This run uses the ASAP7 PDK with modified .lib files. The gates' delay, capacitance and power values were changed, so the results differ from those of the original ASAP7. The other PDK files (.lef, .gds, wire RC) are unchanged.

===== config.mk =====
export PLATFORM = asap7
export DESIGN_NAME = pipe_mux_tree_flat
export DESIGN_NICKNAME = d
export VERILOG_FILES = /design/src/rtl/pipe_mux_tree_if.sv /design/src/rtl/pipe_mux_tree.sv /design/src/flat_wrapper.sv
export SDC_FILE = /design/constraint.sdc
export NUM_CORES = 1
export LEC_CHECK = 0
export ABC_CLOCK_PERIOD_IN_PS = 507
export BC_NLDM_LIB_FILES = /design/modified/asap7sc7p5t_AO_RVT_FF_nldm_211120.lib /design/modified/asap7sc7p5t_INVBUF_RVT_FF_nldm_220122.lib /design/modified/asap7sc7p5t_OA_RVT_FF_nldm_211120.lib /design/modified/asap7sc7p5t_SIMPLE_RVT_FF_nldm_211120.lib /design/modified/asap7sc7p5t_SEQ_RVT_FF_nldm_220123.lib
export BUFFER_PORTS_ARGS = -buffer_cell BUFx4_ASAP7_75t_R
export CAP_MARGIN = 20
export CORE_ASPECT_RATIO = 1.5
export CORE_UTILIZATION = 56
export CORNER = BC
export DETAILED_ROUTE_END_ITERATION = 10
export PLACE_DENSITY_LB_ADDON = 0.05
export REMOVE_ABC_BUFFERS = 1
export SYNTH_ARGS = -nofsm -noshare
export SYNTH_HDL_FRONTEND = slang
export SYNTH_SLANG_ARGS = --single-unit

===== constraint.sdc =====
# times in ps, capacitances in fF
create_clock -name clk -period 507 [get_ports clk]
set_clock_uncertainty 20 [all_clocks]
set_input_delay 0 -clock clk [delete_from_list [all_inputs] [get_ports clk]]
set_output_delay 0 -clock clk [all_outputs]
set_load 2 [all_outputs]

===== src/rtl/pipe_mux_tree_if.sv =====
// Handshake and data bundle for pipe_mux_tree: input side (valid/ready, word,
// per-lane selects) and output side (valid/ready, lane bits, occupancy).
interface pipe_mux_tree_if #(
  parameter int DATA_WIDTH = 256,
  parameter int SEL_WIDTH  = 8,
  parameter int LANES      = 4,
  parameter int LEVELS     = 2
);
  localparam int OCC_W = $clog2(LEVELS + 1);

  logic                       in_valid;
  logic                       in_ready;
  logic [DATA_WIDTH-1:0]      a_in;
  logic [LANES*SEL_WIDTH-1:0] sel;
  logic                       out_valid;
  logic                       out_ready;
  logic [LANES-1:0]           y;
  logic [OCC_W-1:0]           occupancy;

  modport master (
    output in_valid, a_in, sel, out_ready,
    input  in_ready, out_valid, y, occupancy
  );

  modport slave (
    input  in_valid, a_in, sel, out_ready,
    output in_ready, out_valid, y, occupancy
  );
endinterface


===== src/rtl/pipe_mux_tree.sv =====
// Pipelined RADIX-ary bit-select tree: each lane picks a_in[sel_L] through
// LEVELS registered levels, with a single global advance enable for backpressure.
module pipe_mux_tree #(
  parameter int DATA_WIDTH = 256,
  parameter int SEL_WIDTH  = 8,
  parameter int RADIX      = 16,
  parameter int LANES      = 4
) (
  input  logic            clk,
  input  logic            rst_n,
  pipe_mux_tree_if.slave  bus
);
  localparam int LOG2R  = $clog2(RADIX);
  localparam int LEVELS = SEL_WIDTH / LOG2R;
  localparam int OCC_W  = $clog2(LEVELS + 1);

  logic              w_adv;
  logic [LEVELS-1:0] w_valid_vec;
  logic [OCC_W-1:0]  w_occ;

  assign w_adv        = !bus.out_valid || bus.out_ready;
  assign bus.in_ready = w_adv;

  genvar gi, gl, gj;
  generate
    for (gi = 0; gi < LEVELS; gi++) begin : g_lvl
      // Per lane, a stage carries {unused upper select bits, surviving candidates}.
      localparam int W_IN  = DATA_WIDTH >> (LOG2R * gi);
      localparam int W_OUT = W_IN >> LOG2R;
      localparam int S_IN  = SEL_WIDTH - LOG2R * gi;
      localparam int S_OUT = S_IN - LOG2R;
      localparam int C_IN  = W_IN + S_IN;
      localparam int C_OUT = W_OUT + S_OUT;

      logic [LANES*C_IN-1:0]  w_in;
      logic [LANES*C_OUT-1:0] w_out;
      logic                   w_vin;
      logic                   r_valid;
      logic [LANES*C_OUT-1:0] r_pay;

      if (gi == 0) begin : g_src
        for (gl = 0; gl < LANES; gl++) begin : g_lane
          assign w_in[gl*C_IN +: C_IN] = {bus.sel[gl*SEL_WIDTH +: SEL_WIDTH], bus.a_in};
        end
        assign w_vin = bus.in_valid;
      end else begin : g_src
        assign w_in  = g_lvl[gi-1].r_pay;
        assign w_vin = g_lvl[gi-1].r_valid;
      end

      for (gl = 0; gl < LANES; gl++) begin : g_lane
        logic [LOG2R-1:0] w_idx;
        assign w_idx = w_in[gl*C_IN + W_IN +: LOG2R];

        for (gj = 0; gj < W_OUT; gj++) begin : g_bit
          logic [RADIX-1:0] w_grp;
          assign w_grp                  = w_in[gl*C_IN + gj*RADIX +: RADIX];
          assign w_out[gl*C_OUT + gj]   = w_grp[w_idx];
        end

        if (S_OUT > 0) begin : g_rem
          assign w_out[gl*C_OUT + W_OUT +: S_OUT] = w_in[gl*C_IN + W_IN + LOG2R +: S_OUT];
        end
      end

      // Bubbles shift too, so a stage always mirrors its predecessor when advancing.
      always_ff @(posedge clk or negedge rst_n) begin
        if (!rst_n) begin
          r_valid <= 1'b0;
          r_pay   <= '0;
        end else if (w_adv) begin
          r_valid <= w_vin;
          r_pay   <= w_out;
        end
      end

      assign w_valid_vec[gi] = r_valid;
    end
  endgenerate

  always_comb begin
    w_occ = '0;
    for (int k = 0; k < LEVELS; k++) begin
      w_occ = w_occ + OCC_W'(w_valid_vec[k]);
    end
  end

  assign bus.occupancy = w_occ;
  assign bus.out_valid = g_lvl[LEVELS-1].r_valid;
  assign bus.y         = g_lvl[LEVELS-1].r_pay;
endmodule

===== src/flat_wrapper.sv =====
// flat-port wrapper written by rule: the top's interface ports become plain ports
module pipe_mux_tree_flat 
#(
  parameter int DATA_WIDTH = 256,
  parameter int SEL_WIDTH  = 8,
  parameter int RADIX      = 16,
  parameter int LANES      = 4
)
  (clk, rst_n, bus_in_valid, bus_a_in, bus_sel, bus_out_ready, bus_in_ready, bus_out_valid, bus_y, bus_occupancy);
  pipe_mux_tree_if #(.DATA_WIDTH(DATA_WIDTH), .SEL_WIDTH(SEL_WIDTH), .LANES(LANES)) bus_i ();
  input  logic clk;
  input  logic rst_n;
  input wire logic [$bits(bus_i.in_valid)-1:0] bus_in_valid;
  input wire logic [$bits(bus_i.a_in)-1:0] bus_a_in;
  input wire logic [$bits(bus_i.sel)-1:0] bus_sel;
  input wire logic [$bits(bus_i.out_ready)-1:0] bus_out_ready;
  output wire logic [$bits(bus_i.in_ready)-1:0] bus_in_ready;
  output wire logic [$bits(bus_i.out_valid)-1:0] bus_out_valid;
  output wire logic [$bits(bus_i.y)-1:0] bus_y;
  output wire logic [$bits(bus_i.occupancy)-1:0] bus_occupancy;
  assign bus_i.in_valid = bus_in_valid;
  assign bus_i.a_in = bus_a_in;
  assign bus_i.sel = bus_sel;
  assign bus_i.out_ready = bus_out_ready;
  assign bus_in_ready = bus_i.in_ready;
  assign bus_out_valid = bus_i.out_valid;
  assign bus_y = bus_i.y;
  assign bus_occupancy = bus_i.occupancy;
  pipe_mux_tree #(.DATA_WIDTH(DATA_WIDTH), .SEL_WIDTH(SEL_WIDTH), .RADIX(RADIX), .LANES(LANES)) u_core (.clk(clk), .rst_n(rst_n), .bus(bus_i));
endmodule

===== asap7_excerpts/config.mk =====
# Some lines of asap7/config.mk
# The design's config.mk overrides what is set with ?=.
export DONT_USE_CELLS          = *x1p*_ASAP7* *xp*_ASAP7*
export DONT_USE_CELLS          += SDF* ICG*
export IO_PLACER_H             ?= M4
export IO_PLACER_V             ?= M5
export PLACE_DENSITY ?= 0.60
export MIN_ROUTING_LAYER       ?= M2
export MIN_CLK_ROUTING_LAYER   ?= M4
export MAX_ROUTING_LAYER       ?= M7

===== asap7_excerpts/tech.lef =====
# Some lines of asap7/lef/asap7_tech_1x_201209.lef
LAYER M1
  TYPE ROUTING ;
  DIRECTION VERTICAL ;
  PITCH 0.036 ;
  WIDTH 0.018 ;
END M1
LAYER M2
  TYPE ROUTING ;
  DIRECTION HORIZONTAL ;
  WIDTH 0.018 ;
  PITCH 0.045 0.036 ;
END M2
LAYER M3
  TYPE ROUTING ;
  DIRECTION VERTICAL ;
  PITCH 0.036 ;
  WIDTH 0.018 ;
END M3
LAYER M4
  TYPE ROUTING ;
  DIRECTION HORIZONTAL ;
  PITCH 0.048 ;
  WIDTH 0.024 ;
END M4
LAYER M5
  TYPE ROUTING ;
  DIRECTION VERTICAL ;
  PITCH 0.048 ;
  WIDTH 0.024 ;
END M5
LAYER M6
  TYPE ROUTING ;
  DIRECTION HORIZONTAL ;
  PITCH 0.064 ;
  WIDTH 0.032 ;
END M6
LAYER M7
  TYPE ROUTING ;
  DIRECTION VERTICAL ;
  PITCH 0.064 ;
  WIDTH 0.032 ;
  TYPE ROUTING ;
  DIRECTION VERTICAL ;
END M7
# Some lines of asap7/lef/asap7sc7p5t_28_R_1x_220121a.lef
SITE asap7sc7p5t
  CLASS CORE ;
  SIZE 0.054 BY 0.270 ;
END asap7sc7p5t

===== asap7_excerpts/setRC.tcl =====
# Some lines of asap7/setRC.tcl
# Resistance in kohm and capacitance in fF, per um of wire. Final timing uses extracted values instead.
set_layer_rc -layer M2 -resistance 4.62311E-02 -capacitance 1.84542E-01
set_layer_rc -layer M3 -resistance 3.63251E-02 -capacitance 1.53955E-01
set_layer_rc -layer M4 -resistance 2.03083E-02 -capacitance 1.89434E-01
set_layer_rc -layer M5 -resistance 1.93005E-02 -capacitance 1.71593E-01
set_layer_rc -layer M6 -resistance 1.18619E-02 -capacitance 1.76146E-01
set_layer_rc -layer M7 -resistance 1.25311E-02 -capacitance 1.47030E-01
set_wire_rc -signal -resistance 3.23151E-02 -capacitance 1.73323E-01
set_wire_rc -clock -resistance 5.13971E-02 -capacitance 1.44549E-01

===== asap7_excerpts/modified/cells.lib =====
/* modified .lib: these are not the original PDK's values */
/* Excerpt of the modified library that the flow read. It holds, for a selection of cell families,
   the type with the most instances after synthesis (run 1). Some cells of the worst setup path
   after layout (run 1) are included. Delay tables are given for some arcs of that path, cut to the
   rows and columns near its slews and loads. The other tables are samples, cut to their first index
   points. Units and nominal conditions, the same in each file, are given once. Other cells,
   attributes and tables are omitted. */
/* /design/modified/asap7sc7p5t_AO_RVT_FF_nldm_211120.lib (modified) */
library (asap7sc7p5t_AO_RVT_FF_nldm_211120) {
  delay_model : table_lookup;
  capacitive_load_unit (1,ff);
  leakage_power_unit : "1pW";
  time_unit : "1ps";
  voltage_unit : "1V";
  nom_voltage : 0.77;
  lu_table_template (delay_template_7x7_x1) {
    variable_1 : input_net_transition;
    variable_2 : total_output_net_capacitance;
  }
  cell (AOI221x1_ASAP7_75t_R) {
    area : 0.20412;
    leakage_power () {
      value : 66.0981;
    }
    pin (Y) {
      direction : output;
      function : "(!A1 * !B1 * !C) + (!A1 * !B2 * !C) + (!A2 * !B1 * !C) + (!A2 * !B2 * !C)";
      max_capacitance : 46.08;
      timing () {
        related_pin : "A1";
        timing_sense : negative_unate;
        timing_type : combinational;
        cell_rise (delay_template_7x7_x1) {
          index_1 ("5, 10, 20");
          index_2 ("0.72, 1.44");
          values ( \
            "6.15852, 7.83528", \
            "6.77154, 8.46948", \
            "7.71204, 9.53364" \
          );
        }
      }
    }
    pin (A1) {
      direction : input;
      capacitance : 1.06347;
    }
    pin (A2) {
      direction : input;
      capacitance : 1.01338;
    }
    pin (B1) {
      direction : input;
      capacitance : 1.06608;
    }
    pin (B2) {
      direction : input;
      capacitance : 1.02155;
    }
    pin (C) {
      direction : input;
      capacitance : 1.03914;
    }
  }
}
/* /design/modified/asap7sc7p5t_INVBUF_RVT_FF_nldm_220122.lib (modified) */
library (asap7sc7p5t_INVBUF_RVT_FF_nldm_211120) {
  lu_table_template (delay_template_7x7_x1) {
    variable_1 : input_net_transition;
    variable_2 : total_output_net_capacitance;
  }
  cell (BUFx2_ASAP7_75t_R) {
    area : 0.0729;
    leakage_power () {
      value : 47.8382;
    }
    pin (Y) {
      direction : output;
      function : "A";
      max_capacitance : 92.16;
      timing () {
        related_pin : "A";
        timing_sense : positive_unate;
        timing_type : combinational;
        cell_rise (delay_template_7x7_x1) {
          index_1 ("5, 10, 20, 40");
          index_2 ("1.44, 2.88");
          values ( \
            "8.34145, 9.84477", \
            "9.34375, 10.8432", \
            "11.12, 12.6101", \
            "13.5315, 15.0696" \
          );
        }
      }
    }
    pin (A) {
      direction : input;
      capacitance : 0.588583;
    }
  }
  cell (INVx1_ASAP7_75t_R) {
    area : 0.04374;
    leakage_power () {
      value : 24.4622;
    }
    pin (Y) {
      direction : output;
      function : "!A";
      max_capacitance : 46.08;
      timing () {
        related_pin : "A";
        timing_sense : negative_unate;
        timing_type : combinational;
        cell_fall (delay_template_7x7_x1) {
          index_1 ("20, 40, 80");
          index_2 ("0.72, 1.44");
          values ( \
            "5.35781, 7.31534", \
            "6.73273, 9.37202", \
            "8.35639, 11.898" \
          );
        }
      }
    }
    pin (A) {
      direction : input;
      capacitance : 0.717902;
    }
  }
}
/* /design/modified/asap7sc7p5t_OA_RVT_FF_nldm_211120.lib (modified) */
library (asap7sc7p5t_OA_RVT_FF_nldm_211120) {
  lu_table_template (delay_template_7x7_x1) {
    variable_1 : input_net_transition;
    variable_2 : total_output_net_capacitance;
  }
  power_lut_template (power_template_7x7_x1) {
    variable_1 : input_transition_time;
    variable_2 : total_output_net_capacitance;
  }
  cell (OA211x2_ASAP7_75t_R) {
    area : 0.11664;
    leakage_power () {
      value : 91.1921;
    }
    pin (Y) {
      direction : output;
      function : "(A1 * B * C) + (A2 * B * C)";
      max_capacitance : 92.16;
      timing () {
        related_pin : "A1";
        timing_sense : positive_unate;
        timing_type : combinational;
        cell_rise (delay_template_7x7_x1) {
          index_1 ("5, 10");
          index_2 ("1.44, 2.88, 5.76");
          values ( \
            "13.3577, 15.348, 18.6352", \
            "14.3373, 16.2616, 19.5646" \
          );
        }
      }
      internal_power () {
        related_pin : "C";
        when : "(!A1 * A2 * B)";
        rise_power (power_template_7x7_x1) {
          index_1 ("5, 10");
          index_2 ("1.44, 2.88, 5.76");
          values ( \
            "0.3749, 0.384701, 0.399785", \
            "0.371423, 0.380892, 0.396107" \
          );
        }
      }
    }
    pin (A1) {
      direction : input;
      capacitance : 0.481638;
    }
    pin (A2) {
      direction : input;
      capacitance : 0.507673;
    }
    pin (B) {
      direction : input;
      capacitance : 0.388945;
    }
    pin (C) {
      direction : input;
      capacitance : 0.398062;
    }
  }
}
/* /design/modified/asap7sc7p5t_SIMPLE_RVT_FF_nldm_211120.lib (modified) */
library (asap7sc7p5t_SIMPLE_RVT_FF_nldm_250407) {
  lu_table_template (delay_template_7x7) {
    variable_1 : input_net_transition;
    variable_2 : total_output_net_capacitance;
  }
  power_lut_template (power_template_7x7) {
    variable_1 : input_transition_time;
    variable_2 : total_output_net_capacitance;
  }
  cell (AND2x2_ASAP7_75t_R) {
    area : 0.08748;
    cell_leakage_power : 70.3699;
    leakage_power () {
      value : 70.3699;
    }
    pin (Y) {
      direction : output;
      function : "(A * B)";
      max_capacitance : 92.16;
      timing () {
        related_pin : "B";
        timing_sense : positive_unate;
        timing_type : combinational;
        cell_rise (delay_template_7x7) {
          index_1 ("40, 80, 160");
          index_2 ("11.52, 23.04");
          values ( \
            "37.9333, 53.6029", \
            "42.6598, 58.3867", \
            "48.6088, 64.1693" \
          );
        }
      }
    }
    pin (A) {
      direction : input;
      capacitance : 0.627735;
    }
    pin (B) {
      direction : input;
      capacitance : 0.640482;
    }
  }
  cell (NAND2x1_ASAP7_75t_R) {
    area : 0.08748;
    cell_leakage_power : 46.0044;
    leakage_power () {
      value : 46.0044;
    }
    pin (Y) {
      direction : output;
      function : "(!A) + (!B)";
      max_capacitance : 46.08;
      internal_power () {
        related_pin : "B";
        rise_power (power_template_7x7) {
          index_1 ("5, 10, 20");
          index_2 ("0.72, 1.44, 2.88");
          values ( \
            "0.354819, 0.387932, 0.418229", \
            "0.323616, 0.352345, 0.38576", \
            "0.312585, 0.329771, 0.352828" \
          );
        }
      }
    }
    pin (A) {
      direction : input;
      capacitance : 1.12214;
    }
    pin (B) {
      direction : input;
      capacitance : 1.12377;
    }
  }
  cell (NAND3x1_ASAP7_75t_R) {
    area : 0.16038;
    pin (Y) {
      direction : output;
      function : "(!A) + (!B) + (!C)";
      max_capacitance : 46.08;
      timing () {
        related_pin : "C";
        timing_sense : negative_unate;
        timing_type : combinational;
        cell_rise (delay_template_7x7) {
          index_1 ("5, 10");
          index_2 ("0.72, 1.44");
          values ( \
            "10.5564, 12.5423", \
            "12.127, 14.1217" \
          );
        }
      }
    }
    pin (A) {
      direction : input;
      capacitance : 1.47751;
    }
    pin (B) {
      direction : input;
      capacitance : 1.43724;
    }
    pin (C) {
      direction : input;
      capacitance : 1.38675;
    }
  }
  cell (NOR2x1_ASAP7_75t_R) {
    area : 0.08748;
    cell_leakage_power : 28.8999;
    leakage_power () {
      value : 28.8999;
    }
    pin (Y) {
      direction : output;
      function : "(!A * !B)";
      max_capacitance : 46.08;
    }
    pin (A) {
      direction : input;
      capacitance : 1.18749;
    }
    pin (B) {
      direction : input;
      capacitance : 1.20357;
    }
  }
  cell (NOR2x2_ASAP7_75t_R) {
    area : 0.1458;
    pin (Y) {
      direction : output;
      function : "(!A * !B)";
      max_capacitance : 92.16;
      timing () {
        related_pin : "A";
        timing_sense : negative_unate;
        timing_type : combinational;
        cell_fall (delay_template_7x7) {
          index_1 ("40, 80");
          index_2 ("11.52, 23.04, 46.08");
          values ( \
            "18.5942, 27.1044, 43.7691", \
            "24.2799, 34.7187, 51.8247" \
          );
        }
      }
    }
    pin (A) {
      direction : input;
      capacitance : 2.29806;
    }
    pin (B) {
      direction : input;
      capacitance : 2.42697;
    }
  }
  cell (OR4x1_ASAP7_75t_R) {
    area : 0.10206;
    cell_leakage_power : 53.9492;
    leakage_power () {
      value : 53.9492;
    }
    pin (Y) {
      direction : output;
      function : "(A) + (B) + (C) + (D)";
      max_capacitance : 46.08;
      timing () {
        related_pin : "A";
        timing_sense : positive_unate;
        timing_type : combinational;
        cell_fall (delay_template_7x7) {
          index_1 ("10, 20");
          index_2 ("0.72, 1.44");
          values ( \
            "14.3319, 16.1456", \
            "16.0359, 17.8407" \
          );
        }
      }
    }
    pin (A) {
      direction : input;
      capacitance : 0.604376;
    }
    pin (B) {
      direction : input;
      capacitance : 0.564553;
    }
    pin (C) {
      direction : input;
      capacitance : 0.563347;
    }
    pin (D) {
      direction : input;
      capacitance : 0.580008;
    }
  }
  cell (TIEHIx1_ASAP7_75t_R) {
    area : 0.04374;
    cell_leakage_power : 0.56215;
    leakage_power () {
      value : 0.56215;
    }
    pin (H) {
      direction : output;
      function : "1";
    }
  }
  cell (XOR2x2_ASAP7_75t_R) {
    area : 0.16038;
    cell_leakage_power : 124.599;
    leakage_power () {
      value : 124.599;
    }
    pin (Y) {
      direction : output;
      function : "(A * !B) + (!A * B)";
      max_capacitance : 92.16;
      timing () {
        related_pin : "A";
        timing_sense : non_unate;
        timing_type : combinational;
        cell_rise (delay_template_7x7) {
          index_1 ("5, 10");
          index_2 ("1.44, 2.88, 5.76");
          values ( \
            "20.8891, 23.227, 27.2067", \
            "22.216, 24.5576, 28.5365" \
          );
        }
      }
    }
    pin (A) {
      direction : input;
      capacitance : 1.03566;
    }
    pin (B) {
      direction : input;
      capacitance : 1.12501;
    }
  }
}
/* /design/modified/asap7sc7p5t_SEQ_RVT_FF_nldm_220123.lib (modified) */
library (asap7sc7p5t_SEQ_RVT_FF_nldm_220123) {
  lu_table_template (delay_template_7x7) {
    variable_1 : input_net_transition;
    variable_2 : total_output_net_capacitance;
  }
  power_lut_template (passive_power_template_7x1) {
    variable_1 : input_transition_time;
  }
  cell (DFFASRHQNx1_ASAP7_75t_R) {
    area : 0.37908;
    leakage_power () {
      value : 116.309;
    }
    pin (QN) {
      direction : output;
      function : "IQN";
      max_capacitance : 46.08;
      timing () {
        related_pin : "CLK";
        timing_sense : non_unate;
        timing_type : rising_edge;
        cell_rise (delay_template_7x7) {
          index_1 ("5, 10");
          index_2 ("2.88, 5.76, 11.52");
          values ( \
            "50.4729, 61.0219, 78.9666", \
            "52.1384, 62.6852, 80.6702" \
          );
        }
      }
    }
    pin (CLK) {
      direction : input;
      capacitance : 0.488057;
      internal_power () {
        when : "(!D * !RESETN * !SETN * !QN)";
        rise_power (passive_power_template_7x1) {
          index_1 ("5, 10");
          values ( \
            "0.384675, 0.379109" \
          );
        }
      }
    }
    pin (D) {
      direction : input;
      capacitance : 0.604726;
    }
    pin (RESETN) {
      direction : input;
      capacitance : 0.778822;
    }
    pin (SETN) {
      direction : input;
      capacitance : 1.12953;
    }
    ff (IQN,IQNN) {
      clear : "!SETN";
      clocked_on : "CLK";
      next_state : "!D";
      preset : "!RESETN";
    }
  }
}

The following results are with the modified .lib, not the original.
After elaboration in Yosys (flattened, before gate mapping). Cells that the tools add are included.

Add/sub/neg operators: 1. Multiply operators: 0. Div/mod/pow operators: 0. Order comparisons: 8. Equal/unequal tests: 0. Shift-type cells: 0. Multiplexer cells: 136. Bitwise operators: 0. Reductions and logical operators: 2.

Operators by type and width (count): $bmux W1 S4 (68); $mux W1 (68); $lt A4 B5 Y1 const B (8); $add A1 B1 Y2 (1); $logic_not A1 Y1 (1); $logic_or A1 B1 Y1 (1).

Register bits: 86. Bits in latches: 0. Memory bits (writable): 0. ROM bits: 0. Input port bits: 292. Output and inout bits: 8. Logic and storage cells: 151. Memories kept: 0.

Logic depth before layout (Yosys ltp). Gate-level depths: netlist (run 1).

Depth after elaboration: 2. Gate-level depth with buffers: 8. Gate-level depth less buffers: 6.

Worst setup path before layout (run 1). Ideal clock, no wire load.

Path kind: flip-flop to flip-flop. Start: register u_core.g_lvl[1].r_valid, in the netlist u_core.bus.out_valid. End: register u_core.g_lvl[0].r_pay[50]. Setup time: 16.6 ps. Arrival: 132.0 ps. Data required time: 470.4 ps. Slack: 338.3 ps. Stages on the path, launching flop included: 7. Buffers on the path: 0. Period minus slack after synthesis: 168.7 ps. Cell sequence: DFFASRHQNx1 -> NOR2x2 -> INVx2 -> AND2x2 -> INVx1 -> OR4x1 -> NAND3x1.

Longest elaborated chain between the ends: 2.

Ends and longest elaborated chain: from (decl) (line pipe_mux_tree.sv:38) `logic r_valid;`; from (signal assigned) (line pipe_mux_tree.sv:72) `r_valid <= w_vin;`; $logic_not A1 Y1 (line pipe_mux_tree.sv:21) `assign w_adv = !bus.out_valid || bus.out_ready;`; $logic_or A1 B1 Y1 (line pipe_mux_tree.sv:21); to (signal assigned) (line pipe_mux_tree.sv:73) `r_pay <= w_out;`; to (decl) (line pipe_mux_tree.sv:39) `logic [LANES*C_OUT-1:0] r_pay;`.

Every way passes these cells. A chain may end at the register's enable or synchronous reset.

Worst setup path in the final report (run 1). Ends and elaborated chain as after synthesis.

The excerpt's cells in the synthesized netlist (run 1).
Instances and area: NAND2x1 (count 549, area of all instances 48.027 um2); OA211x2 (count 531, area of all instances 61.936 um2); INVx1 (count 184, area of all instances 8.048 um2); OR4x1 (count 131, area of all instances 13.370 um2); BUFx2 (count 128, area of all instances 9.331 um2); DFFASRHQNx1 (count 86, area of all instances 32.601 um2); AND2x2 (count 85, area of all instances 7.436 um2); AOI221x1 (count 59, area of all instances 12.043 um2); NOR2x1 (count 19, area of all instances 1.662 um2); NAND3x1 (count 1, area of all instances 0.160 um2); XOR2x2 (count 1, area of all instances 0.160 um2); NOR2x2 (count 1, area of all instances 0.146 um2); TIEHIx1 (count 1, area of all instances 0.044 um2); types not in the excerpt (18) (count 134, area of all instances 13.982 um2); total (count 1910, area of all instances 208.946 um2).

Worst setup path after layout (run 1), arc by arc. With extracted wires. A load is pins plus wire; the timer also models wire resistance, so a delay can differ from the table's value at that load.

Path kind: flip-flop to flip-flop. Clock arrival at the launching flip-flop: 27.0 ps.

Arc by arc: DFFASRHQNx1 (pins CLK->QN, transitions rise->rise, input wire delay 0.0 ps, input transition 8.7 ps, output load 6.16 fF, arc delay 63.4 ps); NOR2x2 (pins A->Y, transitions rise->fall, input wire delay 0.3 ps, input transition 51.2 ps, output load 22.77 fF, arc delay 25.6 ps); BUFx16f (pins A->Y, transitions fall->fall, input wire delay 0.7 ps, input transition 46.6 ps, output load 59.17 fF, arc delay 17.0 ps); INVx2 (pins A->Y, transitions fall->rise, input wire delay 22.7 ps, input transition 73.1 ps, output load 34.45 fF, arc delay 49.4 ps); AND2x2 (pins B->Y, transitions rise->rise, input wire delay 6.3 ps, input transition 87.6 ps, output load 17.79 fF, arc delay 50.0 ps); INVx1 (pins A->Y, transitions rise->fall, input wire delay 0.7 ps, input transition 62.7 ps, output load 0.80 fF, arc delay 8.0 ps); OR4x1 (pins A->Y, transitions fall->fall, input wire delay 0.1 ps, input transition 10.8 ps, output load 1.38 fF, arc delay 16.1 ps); NAND3x1 (pins C->Y, transitions fall->rise, input wire delay 0.1 ps, input transition 8.5 ps, output load 0.87 fF, arc delay 12.1 ps); BUFx2 (pins A->Y, transitions rise->rise, input wire delay 0.1 ps, input transition 14.7 ps, output load 0.89 fF, arc delay 9.6 ps); BUFx2 (pins A->Y, transitions rise->rise, input wire delay 0.1 ps, input transition 4.0 ps, output load 0.92 fF, arc delay 7.6 ps).

Arrival: 316.6 ps. Data required time: 500.0 ps. Slack: 183.4 ps.

The following results are with the modified .lib, not the original.
==> results of run 1 <==
[synthesized netlist by cell type, drive strengths merged]
library cell | n | area [um2]
AND2 | 88 | 7.87
AOI22 | 3 | 0.437
AO32 | 1 | 0.117
NAND2 | 549 | 48.0
XOR2 | 1 | 0.160
INV | 187 | 8.25
OA211 | 531 | 61.9
OA21 | 16 | 1.63
TIEHI | 1 | 0.0437
AO221 | 4 | 0.583
OAI21 | 2 | 0.233
OR2 | 3 | 0.262
BUF | 190 | 15.8
AO21 | 23 | 2.01
DFFASRHQN | 86 | 32.6
OA33 | 3 | 0.437
NAND3 | 1 | 0.160
AOI221 | 59 | 12.0
OR4 | 131 | 13.4
AND4 | 3 | 0.306
OR5 | 1 | 0.117
AO33 | 2 | 0.292
OR3 | 5 | 0.437
NOR2 | 20 | 1.81
[power by group]
part,switching (uW),internal (uW)
clock,85.2,152
combinational,382,728
sequential,50.8,339
total,518,1220
[what timing repair did]
item                                   CTS  global route
hold buffers                           462           264
endpoints found under the hold margin  171            69
setup buffers                            0             0
[how the worst min path moves through the flow]
stage                  start                                    end  slack (ps)  cells past startpoint
5_1_grt        bus_a_in[175]  u_core.g_lvl[0].r_pay[50]$_DFFE_PN0P_        0.07                      7
3_5_place_dp     bus_sel[28]  u_core.g_lvl[0].r_pay[76]$_DFFE_PN0P_         -12                      2
4_1_cts           bus_sel[4]  u_core.g_lvl[0].r_pay[16]$_DFFE_PN0P_         -18                      5
2_1_floorplan          rst_n       u_core.bus.out_valid$_DFFE_PN0P_         -38                      0
3_3_place_gp    bus_in_valid    u_core.g_lvl[0].r_valid$_DFFE_PN0P_         -12                      2
6_report       bus_a_in[106]  u_core.g_lvl[0].r_pay[46]$_DFFE_PN0P_        -0.6                      7
[tightest hold or removal path: stages]
cell and delay [ps]:
BUFx4 12, NAND2x1 6, OA211x2 11, OA33x2 9, BUFx2 8, AOI22x1 4, BUFx2 8
[logic make-up after synthesis]
logic type | count (synthesis)
compound gates | 644
xor+xnor | 1
buf+inv | 377
flops | 86
other cells | 1
simple gates | 801
[layout make-up]
cell class	instances	area, um2
Fill cell	1906	79.4
Tie cell	86	3.76
Timing Repair Buffer	1038	85.8
Tap cell	174	5.07
Multi-Input combinational cell	1446	152
Clock buffer	11	1.82
Inverter	187	8.25
Sequential cell	86	32.6
Clock inverter	2	0.131
[flip-flops by register name (all words and copies together) (netlist names)]
register	flops
u_core.bus.y	4
u_core.g_lvl.r_valid	1
u_core.g_lvl.r_pay	80
u_core.bus.out_valid	1
[layer usage]
metal  track usage, %  up-vias  wire (um)
M1                  -     8752          -
M2               37.8    12500       2130
M3               39.6     2330       3950
M4               3.41      244        968
M5               3.70        0        240
M6                  0        0          0
M7                  0        -          0
[through the flow]
step | hold slack (ps) | instance area, um2 | utilization, % | instances | total power (uW)
after floorplan | -38.4 | 197 | - | 1805 | 845
after global placement | -11.7 | 234 | 63.3 | 2288 | 1160
after detailed placement | -11.7 | 234 | 63.4 | 2289 | 1170
after CTS | -18.4 | 270 | 73.1 | 2764 | 1590
after global routing | 0.0667 | 290 | 78.5 | 3030 | 1770
final | -0.570 | 290 | 78.5 | 3030 | 1740
==> flow_metrics.env, run 1 <==
export IMPL_outcome="finished with violations"
export IMPL_failed_checks="negative hold slack"
export IMPL_clockBufferDepth=2
export IMPL_cpMaxStageDelayCell="DFFASRHQNx1"
export IMPL_initial_core_util_pct=56.6
export IMPL_yosysWarnings=1
export IMPL_all_layer_global_routing_usage_pct=17.6
export IMPL_layout_cells_most_common_list="BUFx2 (725), NAND2x1 (549), OA211x2 (531)"
export IMPL_hpwl_um=4620
export IMPL_remaining_antenna_violation_count_after_routing=0
export IMPL_vias=23800
export IMPL_drv_max_cap_violation_count=0
export IMPL_worst_path_buf_inv=5
export IMPL_p_leak_uw=0.131
export IMPL_setup_total_negative_slack_ps=0
export IMPL_final_max_slew_violation_count=0
export IMPL_timing_rr_end="u_core.g_lvl[0].r_pay[50]$_DFFE_PN0P_"
export IMPL_cts_buffers=9
export IMPL_r2r_setup_slack_ps=183
export IMPL_drive_gt1_share_pct=59.5
export IMPL_nNetsFinal=3146
export IMPL_worst_path_dominant_cell_family="simple AND/OR/NAND/NOR gates"
export IMPL_synth_xor_area_share_pct=0.0768
export IMPL_grt_setup_unrepaired="false"
export IMPL_avgSynthCellArea_um2=0.109
export IMPL_syn_inst=1910
export IMPL_detailedRoute_firstIterationViolations=831
export IMPL_insertion_delay_ps=28
export IMPL_vias_per_cell=7.85
export IMPL_ff2ff_path_depth=9
export IMPL_clock_sinks=86
export IMPL_worstPathArrival_ps=317
export IMPL_startpoint="u_core.bus.out_valid$_DFFE_PN0P_"
export IMPL_ctsHtreeMaxLevel=3
export IMPL_post_route_drc_count=0
export IMPL_worst_endpoint_required_ps=500
export IMPL_most_frequent_cell_on_the_critical_path="BUFx2"
export IMPL_worst_setup_path_type="flip-flop to flip-flop"
export IMPL_grt_pass1_wl_um=10500
export IMPL_slowest_delay_ps=63
export IMPL_setup_worst_path_end_class="flip-flop"
export IMPL_reg2reg_from="u_core.bus.out_valid$_DFFE_PN0P_"
export IMPL_rows=87
export IMPL_period_share_pct=63.8
export IMPL_cp_cell_sequence="NOR2x2, BUFx16f, INVx2, AND2x2, INVx1, OR4x1, NAND3x1, BUFx2, BUFx2"
export IMPL_fin_hold_ws_ps=-0.570
export IMPL_path_clk_slew_ps=9
export IMPL_report_final_setup_viol=0
export IMPL_worst_path_depth=9
export IMPL_dr_pass1_iters=4
export IMPL_grt_max_degree=129
export IMPL_area_growth_syn_to_layout_pct=38.7
export IMPL_place_congestion=0.597
export IMPL_postSynthRegisterBits=86
export IMPL_synth_distinct_cells=31
export IMPL_fmaxAchievable_mhz=3090
export IMPL_dpl_worst_slack_ps=228
export IMPL_power_ir_vdd_worst_mv=3.40
export IMPL_maxSlewHeadroom_pct=3.06
export IMPL_top_level_ports=300
export IMPL_grt_overflow_total=0
export IMPL_mostFrequentLayoutCell="BUFx2"
export IMPL_total_core_area_um2=369
export IMPL_critPathCapture="u_core.g_lvl[0].r_pay[50]$_DFFE_PN0P_"
export IMPL_buffer_ports_inserted=299
export IMPL_cts_tree="done"
export IMPL_die_area_um2=456
export IMPL_dieWidth_um=17.8
export IMPL_synth_fa_ha_area_share_pct=0
export IMPL_finalHoldViolCount=4
export IMPL_main_combinational_cell_family_by_area_after_synthesis="compound AO/OA/AOI/OAI gates"
export IMPL_critical_path_max_fanout=66
export IMPL_complex_gate_fraction_of_the_synthesized_area_pct=38.2
export IMPL_post_detailed_routing_wire_length_um=7290
export IMPL_timing_critical_path_from_type="flip-flop"
export IMPL_period_needed_ps=324
export IMPL_clock_tree_root_cell="BUFx8"
export IMPL_post_synth_and_or_nand_nor_area_fraction_pct=34.6
export IMPL_n_antenna_cell=0
export IMPL_finalWorstSetupSlack_ps=183
export IMPL_die_height_um=25.7
export IMPL_pwr_density_cell_nw_per_um2=6000
export IMPL_grt_pass1_vias=20200
export IMPL_tightest_hold_check_type="primary input to flip-flop"
export IMPL_wl_per_cell_um=2.40
export IMPL_post_synth_instance_area_um2=209
export IMPL_worst_pin_slew_ps=310
export IMPL_share_of_the_yosys_chip_area_belonging_to_registers_pct=15.6
Power figures use the tool's default switching activity.
==> run 2, diff against run 1 <==
Settings changed: ABC_CLOCK_PERIOD_IN_PS 507 to 290, CORE_UTILIZATION 56 to 53.
Clock period 507 ps to 290 ps, I/O delays scaled along.
The following results are with the modified .lib, not the original.
==> run 2 against run 1 <==
Against the previous run:
- the flow still finishes with violations (negative hold slack)
- maximum frequency rose by 30%
- cell area did not move
- core utilization is 3.8 points lower
- die area grew 5.1%
- sequential power is 70% higher
- hold slack better by 0.56 ps
- final cell count rose by 0.13%
- sequential share of layout area stayed put
- worst setup slack got worse by 140 ps
- clock power grew 84%
- highest routed layer is now M6
- register-to-register slack lost 140 ps
==> flow_metrics.env, run 2 (synthesis gave the netlist of run 1 again) <==
export IMPL_p_sw_share_pct=29.8
export IMPL_setup_total_negative_slack_ps=0
export IMPL_total_switching_power_uw=905
export IMPL_power_ir_vdd_worst_mv=5.74
export IMPL_grt_pass1_wl_um=10500
export IMPL_cell_internal_pwr_uw=2130
export IMPL_vias_per_cell=7.81
export IMPL_worst_path_depth=6
export IMPL_detailedRoute_firstIterationViolations=750
export IMPL_initial_core_util_pct=53.9
export IMPL_report_power_total_uw=3030
export IMPL_area_growth_syn_to_layout_pct=38.7
export IMPL_fin_hold_ws_ps=-0.00736
export IMPL_final_max_slew_violation_count=0
export IMPL_nNetsFinal=3144
export IMPL_cp_cell_sequence="NOR2x2, BUFx6f, NOR2x1, AOI221x1, BUFx2, BUFx2"
export IMPL_place_congestion=0.613
export IMPL_pwr_density_cell_nw_per_um2=10500
export IMPL_clock_sinks=86
export IMPL_finalHoldViolCount=1
export IMPL_grt_pass1_vias=20100
export IMPL_die_height_um=26.3
export IMPL_timing_hold_worst_path_depth=7
export IMPL_slowest_delay_ps=64
export IMPL_outcome="finished with violations"
export IMPL_worst_path_dominant_cell_family="simple AND/OR/NAND/NOR gates"
export IMPL_post_route_drc_count=0
export IMPL_p_leak_uw=0.131
export IMPL_buffer_ports_inserted=299
export IMPL_final_cell_count_no_fill=3034
export IMPL_hpwl_um=4880
export IMPL_worst_path_buf_inv=3
export IMPL_most_frequent_cell_on_the_critical_path="BUFx2"
export IMPL_worst_setup_path_type="flip-flop to flip-flop"
export IMPL_mostFrequentLayoutCell="BUFx2"
export IMPL_top_register="u_core.g_lvl.r_pay"
export IMPL_sequentialPowerShare_pct=21.8
export IMPL_worstPathArrival_ps=252
export IMPL_drive_gt1_share_pct=59.5
export IMPL_remaining_antenna_violation_count_after_routing=0
export IMPL_clock_tree_root_cell="BUFx8"
export IMPL_finalWorstSetupSlack_ps=40.4
export IMPL_worst_pin_slew_ps=179
export IMPL_post_detailed_routing_wire_length_um=7330
export IMPL_cts_tree="done"
export IMPL_critical_path_max_fanout=56
export IMPL_wl_per_cell_um=2.41
export IMPL_n_fill_cell=2188
export IMPL_largest_reg_flops=80
export IMPL_period_share_pct=86.1
export IMPL_placed_cells=2314
export IMPL_dpl_worst_slack_ps=72.0
export IMPL_clockBufferDepth=2
export IMPL_failed_checks="negative hold slack"
export IMPL_die_area_um2=479
export IMPL_tightest_hold_check_type="primary input to flip-flop"
export IMPL_path_clk_slew_ps=8
export IMPL_worst_endpoint_required_ps=293
export IMPL_grt_max_degree=87
export IMPL_setup_worst_path_end_class="flip-flop"
export IMPL_insertion_delay_ps=27
export IMPL_dieWidth_um=18.2
export IMPL_all_layer_global_routing_usage_pct=17.2
export IMPL_vias=23700
export IMPL_cts_buffers=9
export IMPL_ctsHtreeMaxLevel=3
export IMPL_period_needed_ps=250
export IMPL_drv_max_cap_violation_count=0
export IMPL_grt_setup_unrepaired="false"
export IMPL_ff2ff_path_depth=6
export IMPL_timing_critical_path_from_type="flip-flop"
export IMPL_top_level_ports=300
export IMPL_grt_overflow_total=0
export IMPL_cpMaxStageDelayCell="DFFASRHQNx1"
export IMPL_rows=89
export IMPL_pwr_share_clk_pct=14.4
export IMPL_layout_cells_most_common_list="BUFx2 (707), NAND2x1 (549), OA211x2 (531)"
export IMPL_maxSlewHeadroom_pct=44.1
export IMPL_comb_power_share_pct=63.8
export IMPL_n_antenna_cell=0
export IMPL_fmaxAchievable_mhz=4010
export IMPL_total_core_area_um2=388
export IMPL_report_final_setup_viol=0
export IMPL_dr_pass1_iters=4
==> run 2: cell type report <==
type	count	area (um2)	share of cell area, %
inverters	187	8.25	2.85
clock inverters	1	0.0729	0.0252
tie cells	86	3.76	1.30
repair buffers	1036	85.6	29.5
flip-flops and latches	86	32.6	11.3
well taps	178	5.19	1.79
multi-input cells	1446	152	52.5
clock buffers	14	2.04	0.705
==> run 2: path summary, 6_finish.rpt <==
check	start	endpoint	slack (ps)
min reg2reg	u_core.bus.y[0]$_DFFE_PN0P_	u_core.bus.y[0]$_DFFE_PN0P_	27
max in group asynchronous	rst_n	u_core.g_lvl[0].r_pay[55]$_DFFE_PN0P_	195
max	u_core.bus.out_valid$_DFFE_PN0P_	u_core.g_lvl[0].r_pay[33]$_DFFE_PN0P_	40
max reg2reg	u_core.bus.out_valid$_DFFE_PN0P_	u_core.g_lvl[0].r_pay[33]$_DFFE_PN0P_	40
min	bus_a_in[74]	u_core.g_lvl[0].r_pay[64]$_DFFE_PN0P_	-0.007
min in group asynchronous	rst_n	u_core.g_lvl[0].r_pay[59]$_DFFE_PN0P_	4
==> run 2: routing by layer <==
layer / vias to the layer above / wire [um] / global-route usage, %
M6: 0 / 2 / 0
M2: 12600 / 2180 / 36.5
M3: 2139 / 3930 / 38.9
M5: 2 / 269 / 4.28
M7: - / 0 / 0
M1: 8750 / - / -
M4: 244 / 944 / 2.94
==> run 2: power groups by stage <==
stage	clock [uW]	sequential, uW	combinational (uW)
3_3_place_gp	0	666	1380
3_5_place_dp	0	667	1390
5_1_grt	449	665	1980
2_1_floorplan	0	668	809
4_1_cts	434	661	1710
6_report	436	662	1930
==> run 2: repair_timing <==
action | in CTS | in global routing
setup endpoints to repair | 0 | 0
hold buffers | 468 | 237
hold endpoints to repair | 172 | 64
setup buffers | 0 | 0
==> run 2: metrics by stage <==
stage	area [um2]	hold WS, ps	util (%)
floorplan	197	-38.4	-
global placement	236	-11.4	60.8
detailed placement	236	-11.4	60.8
CTS	272	-17.4	70.2
global route	290	-0.0594	74.7
finish	290	-0.00736	74.7
==> run 2: worst reg2reg max path, stage by stage, from the launching register on <==
cell and delay (ps):
DFFASRHQNx1 64, NOR2x2 21, BUFx6f 20, NOR2x1 77
AOI221x1 25, BUFx2 11, BUFx2 8
==> run 3, diff against run 2 <==
Settings changed: CORE_MARGIN set to 1, RECOVER_POWER set to 50.
The following results are with the modified .lib, not the original.
==> run 3 against run 2 <==
Against the previous run:
- the run still ends with negative hold slack unresolved
- critical path depth is 1 higher
- worst setup slack improved by 8.1 ps
- register-to-register slack better by 8 ps
- clock-buffer cell count did not move
- hold slack got worse by 0.62 ps
- final cell count did not move
==> flow_metrics.env, run 3 (synthesis gave the netlist of run 1 again) <==
export IMPL_setup_total_negative_slack_ps=0
export IMPL_vias=23800
export IMPL_mostFrequentLayoutCell="BUFx2"
export IMPL_grt_overflow_total=0
export IMPL_dr_pass1_iters=4
export IMPL_place_congestion=0.613
export IMPL_area_growth_syn_to_layout_pct=38.6
export IMPL_insertion_delay_ps=28
export IMPL_failed_checks="negative hold slack"
export IMPL_fmaxAchievable_mhz=4140
export IMPL_power_ir_vdd_worst_mv=5.75
export IMPL_cpMaxStageDelayCell="DFFASRHQNx1"
export IMPL_buffer_ports_inserted=299
export IMPL_final_max_slew_violation_count=0
export IMPL_total_core_area_um2=388
export IMPL_layout_cells_most_common_list="BUFx2 (708), NAND2x1 (549), OA211x2 (531)"
export IMPL_all_layer_global_routing_usage_pct=17.2
export IMPL_n_fill_cell=2192
export IMPL_critical_path_max_fanout=33
export IMPL_top_register="u_core.g_lvl.r_pay"
export IMPL_holdBufCountCts=468
export IMPL_worst_path_buf_inv=4
export IMPL_grt_pass1_vias=20100
export IMPL_clock_sinks=86
export IMPL_outcome="finished with violations"
export IMPL_grt_pass1_wl_um=10500
export IMPL_setup_worst_path_end_class="flip-flop"
export IMPL_top_level_ports=300
export IMPL_worst_setup_path_type="flip-flop to flip-flop"
export IMPL_dr_wl_m4_um=937
export IMPL_period_needed_ps=242
export IMPL_tightest_hold_check_type="primary input to flip-flop"
export IMPL_clock_tree_root_cell="BUFx8"
export IMPL_placed_cells=2314
export IMPL_report_final_setup_viol=0
export IMPL_initial_core_util_pct=53.9
export IMPL_cts_tree="done"
export IMPL_rows=89
export IMPL_path_clk_slew_ps=9
export IMPL_die_height_um=26.3
export IMPL_die_area_um2=479
export IMPL_post_detailed_routing_wire_length_um=7330
export IMPL_slowest_delay_ps=64
export IMPL_p_leak_uw=0.131
export IMPL_post_route_drc_count=0
export IMPL_wl_per_cell_um=2.42
export IMPL_dieWidth_um=18.2
export IMPL_maxSlewHeadroom_pct=25.6
export IMPL_pwr_density_cell_nw_per_um2=10500
export IMPL_nNetsFinal=3144
export IMPL_cts_setup_buffers=0
export IMPL_drv_max_cap_violation_count=0
export IMPL_vias_per_cell=7.84
export IMPL_worstPathArrival_ps=244
export IMPL_n_antenna_cell=0
export IMPL_cp_cell_sequence="NOR2x2, INVx2, BUFx3, AND2x2, AOI221x1, BUFx2, BUFx2"
export IMPL_wirelength_m2_um=2180
export IMPL_period_share_pct=83.3
export IMPL_remaining_antenna_violation_count_after_routing=0
export IMPL_clockBufferDepth=2
export IMPL_fin_hold_ws_ps=-0.629
export IMPL_finalHoldViolCount=3
export IMPL_final_cell_count_no_fill=3034
export IMPL_cts_buffers=9
export IMPL_ctsHtreeMaxLevel=3
export IMPL_timing_critical_path_from_type="flip-flop"
export IMPL_most_frequent_cell_on_the_critical_path="BUFx2"
export IMPL_worst_path_dominant_cell_family="simple AND/OR/NAND/NOR gates"
export IMPL_largest_reg_flops=80
export IMPL_detailedRoute_firstIterationViolations=758
export IMPL_worst_endpoint_required_ps=293
export IMPL_drive_gt1_share_pct=59.5
export IMPL_worst_pin_slew_ps=238
export IMPL_m3RoutedLength_um=3950
export IMPL_grt_setup_unrepaired="false"
export IMPL_hpwl_um=4880
export IMPL_grt_max_degree=87
[run 3: area by class of cell]
class	instances	area [um2]	area share (%)
clock inverters	1	0.0729	0.0252
repair buffers	1036	85.4	29.5
multi-input cells	1446	152	52.6
flip-flops and latches	86	32.6	11.3
well taps	178	5.19	1.79
inverters	187	8.25	2.85
tie cells	86	3.76	1.30
clock buffers	14	2.04	0.705
[run 3: metrics by stage]
stage                     instance area, um2  power, uW  utilization (%)  hold slack, ps  worst slack, ps
final                                    290       3030             74.6          -0.629             48.4
after global routing                     290       3090             74.6         -0.0594             44.0
after CTS                                272       2810             70.2           -17.4             63.8
after detailed placement                 236       2050             60.8           -11.4             72.0
after global placement                   236       2040             60.8           -11.4             74.5
after floorplan                          197       1480                -           -38.4             6.47
[run 3: worst paths after layout]
path	slack, ps	startpoint	endpoint	cells after the start
worst max-delay path	48	u_core.bus.out_valid$_DFFE_PN0P_	u_core.g_lvl[0].r_pay[32]$_DFFE_PN0P_	7
worst min-delay path	-0.6	bus_a_in[74]	u_core.g_lvl[0].r_pay[64]$_DFFE_PN0P_	7
worst max register to register	48	u_core.bus.out_valid$_DFFE_PN0P_	u_core.g_lvl[0].r_pay[32]$_DFFE_PN0P_	7
worst min register to register	27	u_core.bus.y[0]$_DFFE_PN0P_	u_core.bus.y[0]$_DFFE_PN0P_	2
max in group asynchronous	157	rst_n	u_core.g_lvl[0].r_pay[46]$_DFFE_PN0P_	8
min in group asynchronous	24	rst_n	u_core.g_lvl[0].r_valid$_DFFE_PN0P_	8
[run 3: layer usage]
metal,global-route usage [%],share of wire (%),up-vias
M6,0,0.041,0
M2,36.5,30,12600
M7,0,0,-
M5,4.28,3.5,4
M3,38.9,54,2179
M1,-,-,8750
M4,2.94,13,234
[run 3: where the power goes]
group	internal [uW]	switching (uW)
Combinational	1250	685
Sequential	594	69.5
Clock	286	150
Total	2130	904
[run 3: worst register-to-register path: stages (launching register included)]
cell and delay, ps:
DFFASRHQNx1 64, NOR2x2 22, INVx2 11, BUFx3 24, AND2x2 56, AOI221x1 23
BUFx2 11, BUFx2 8
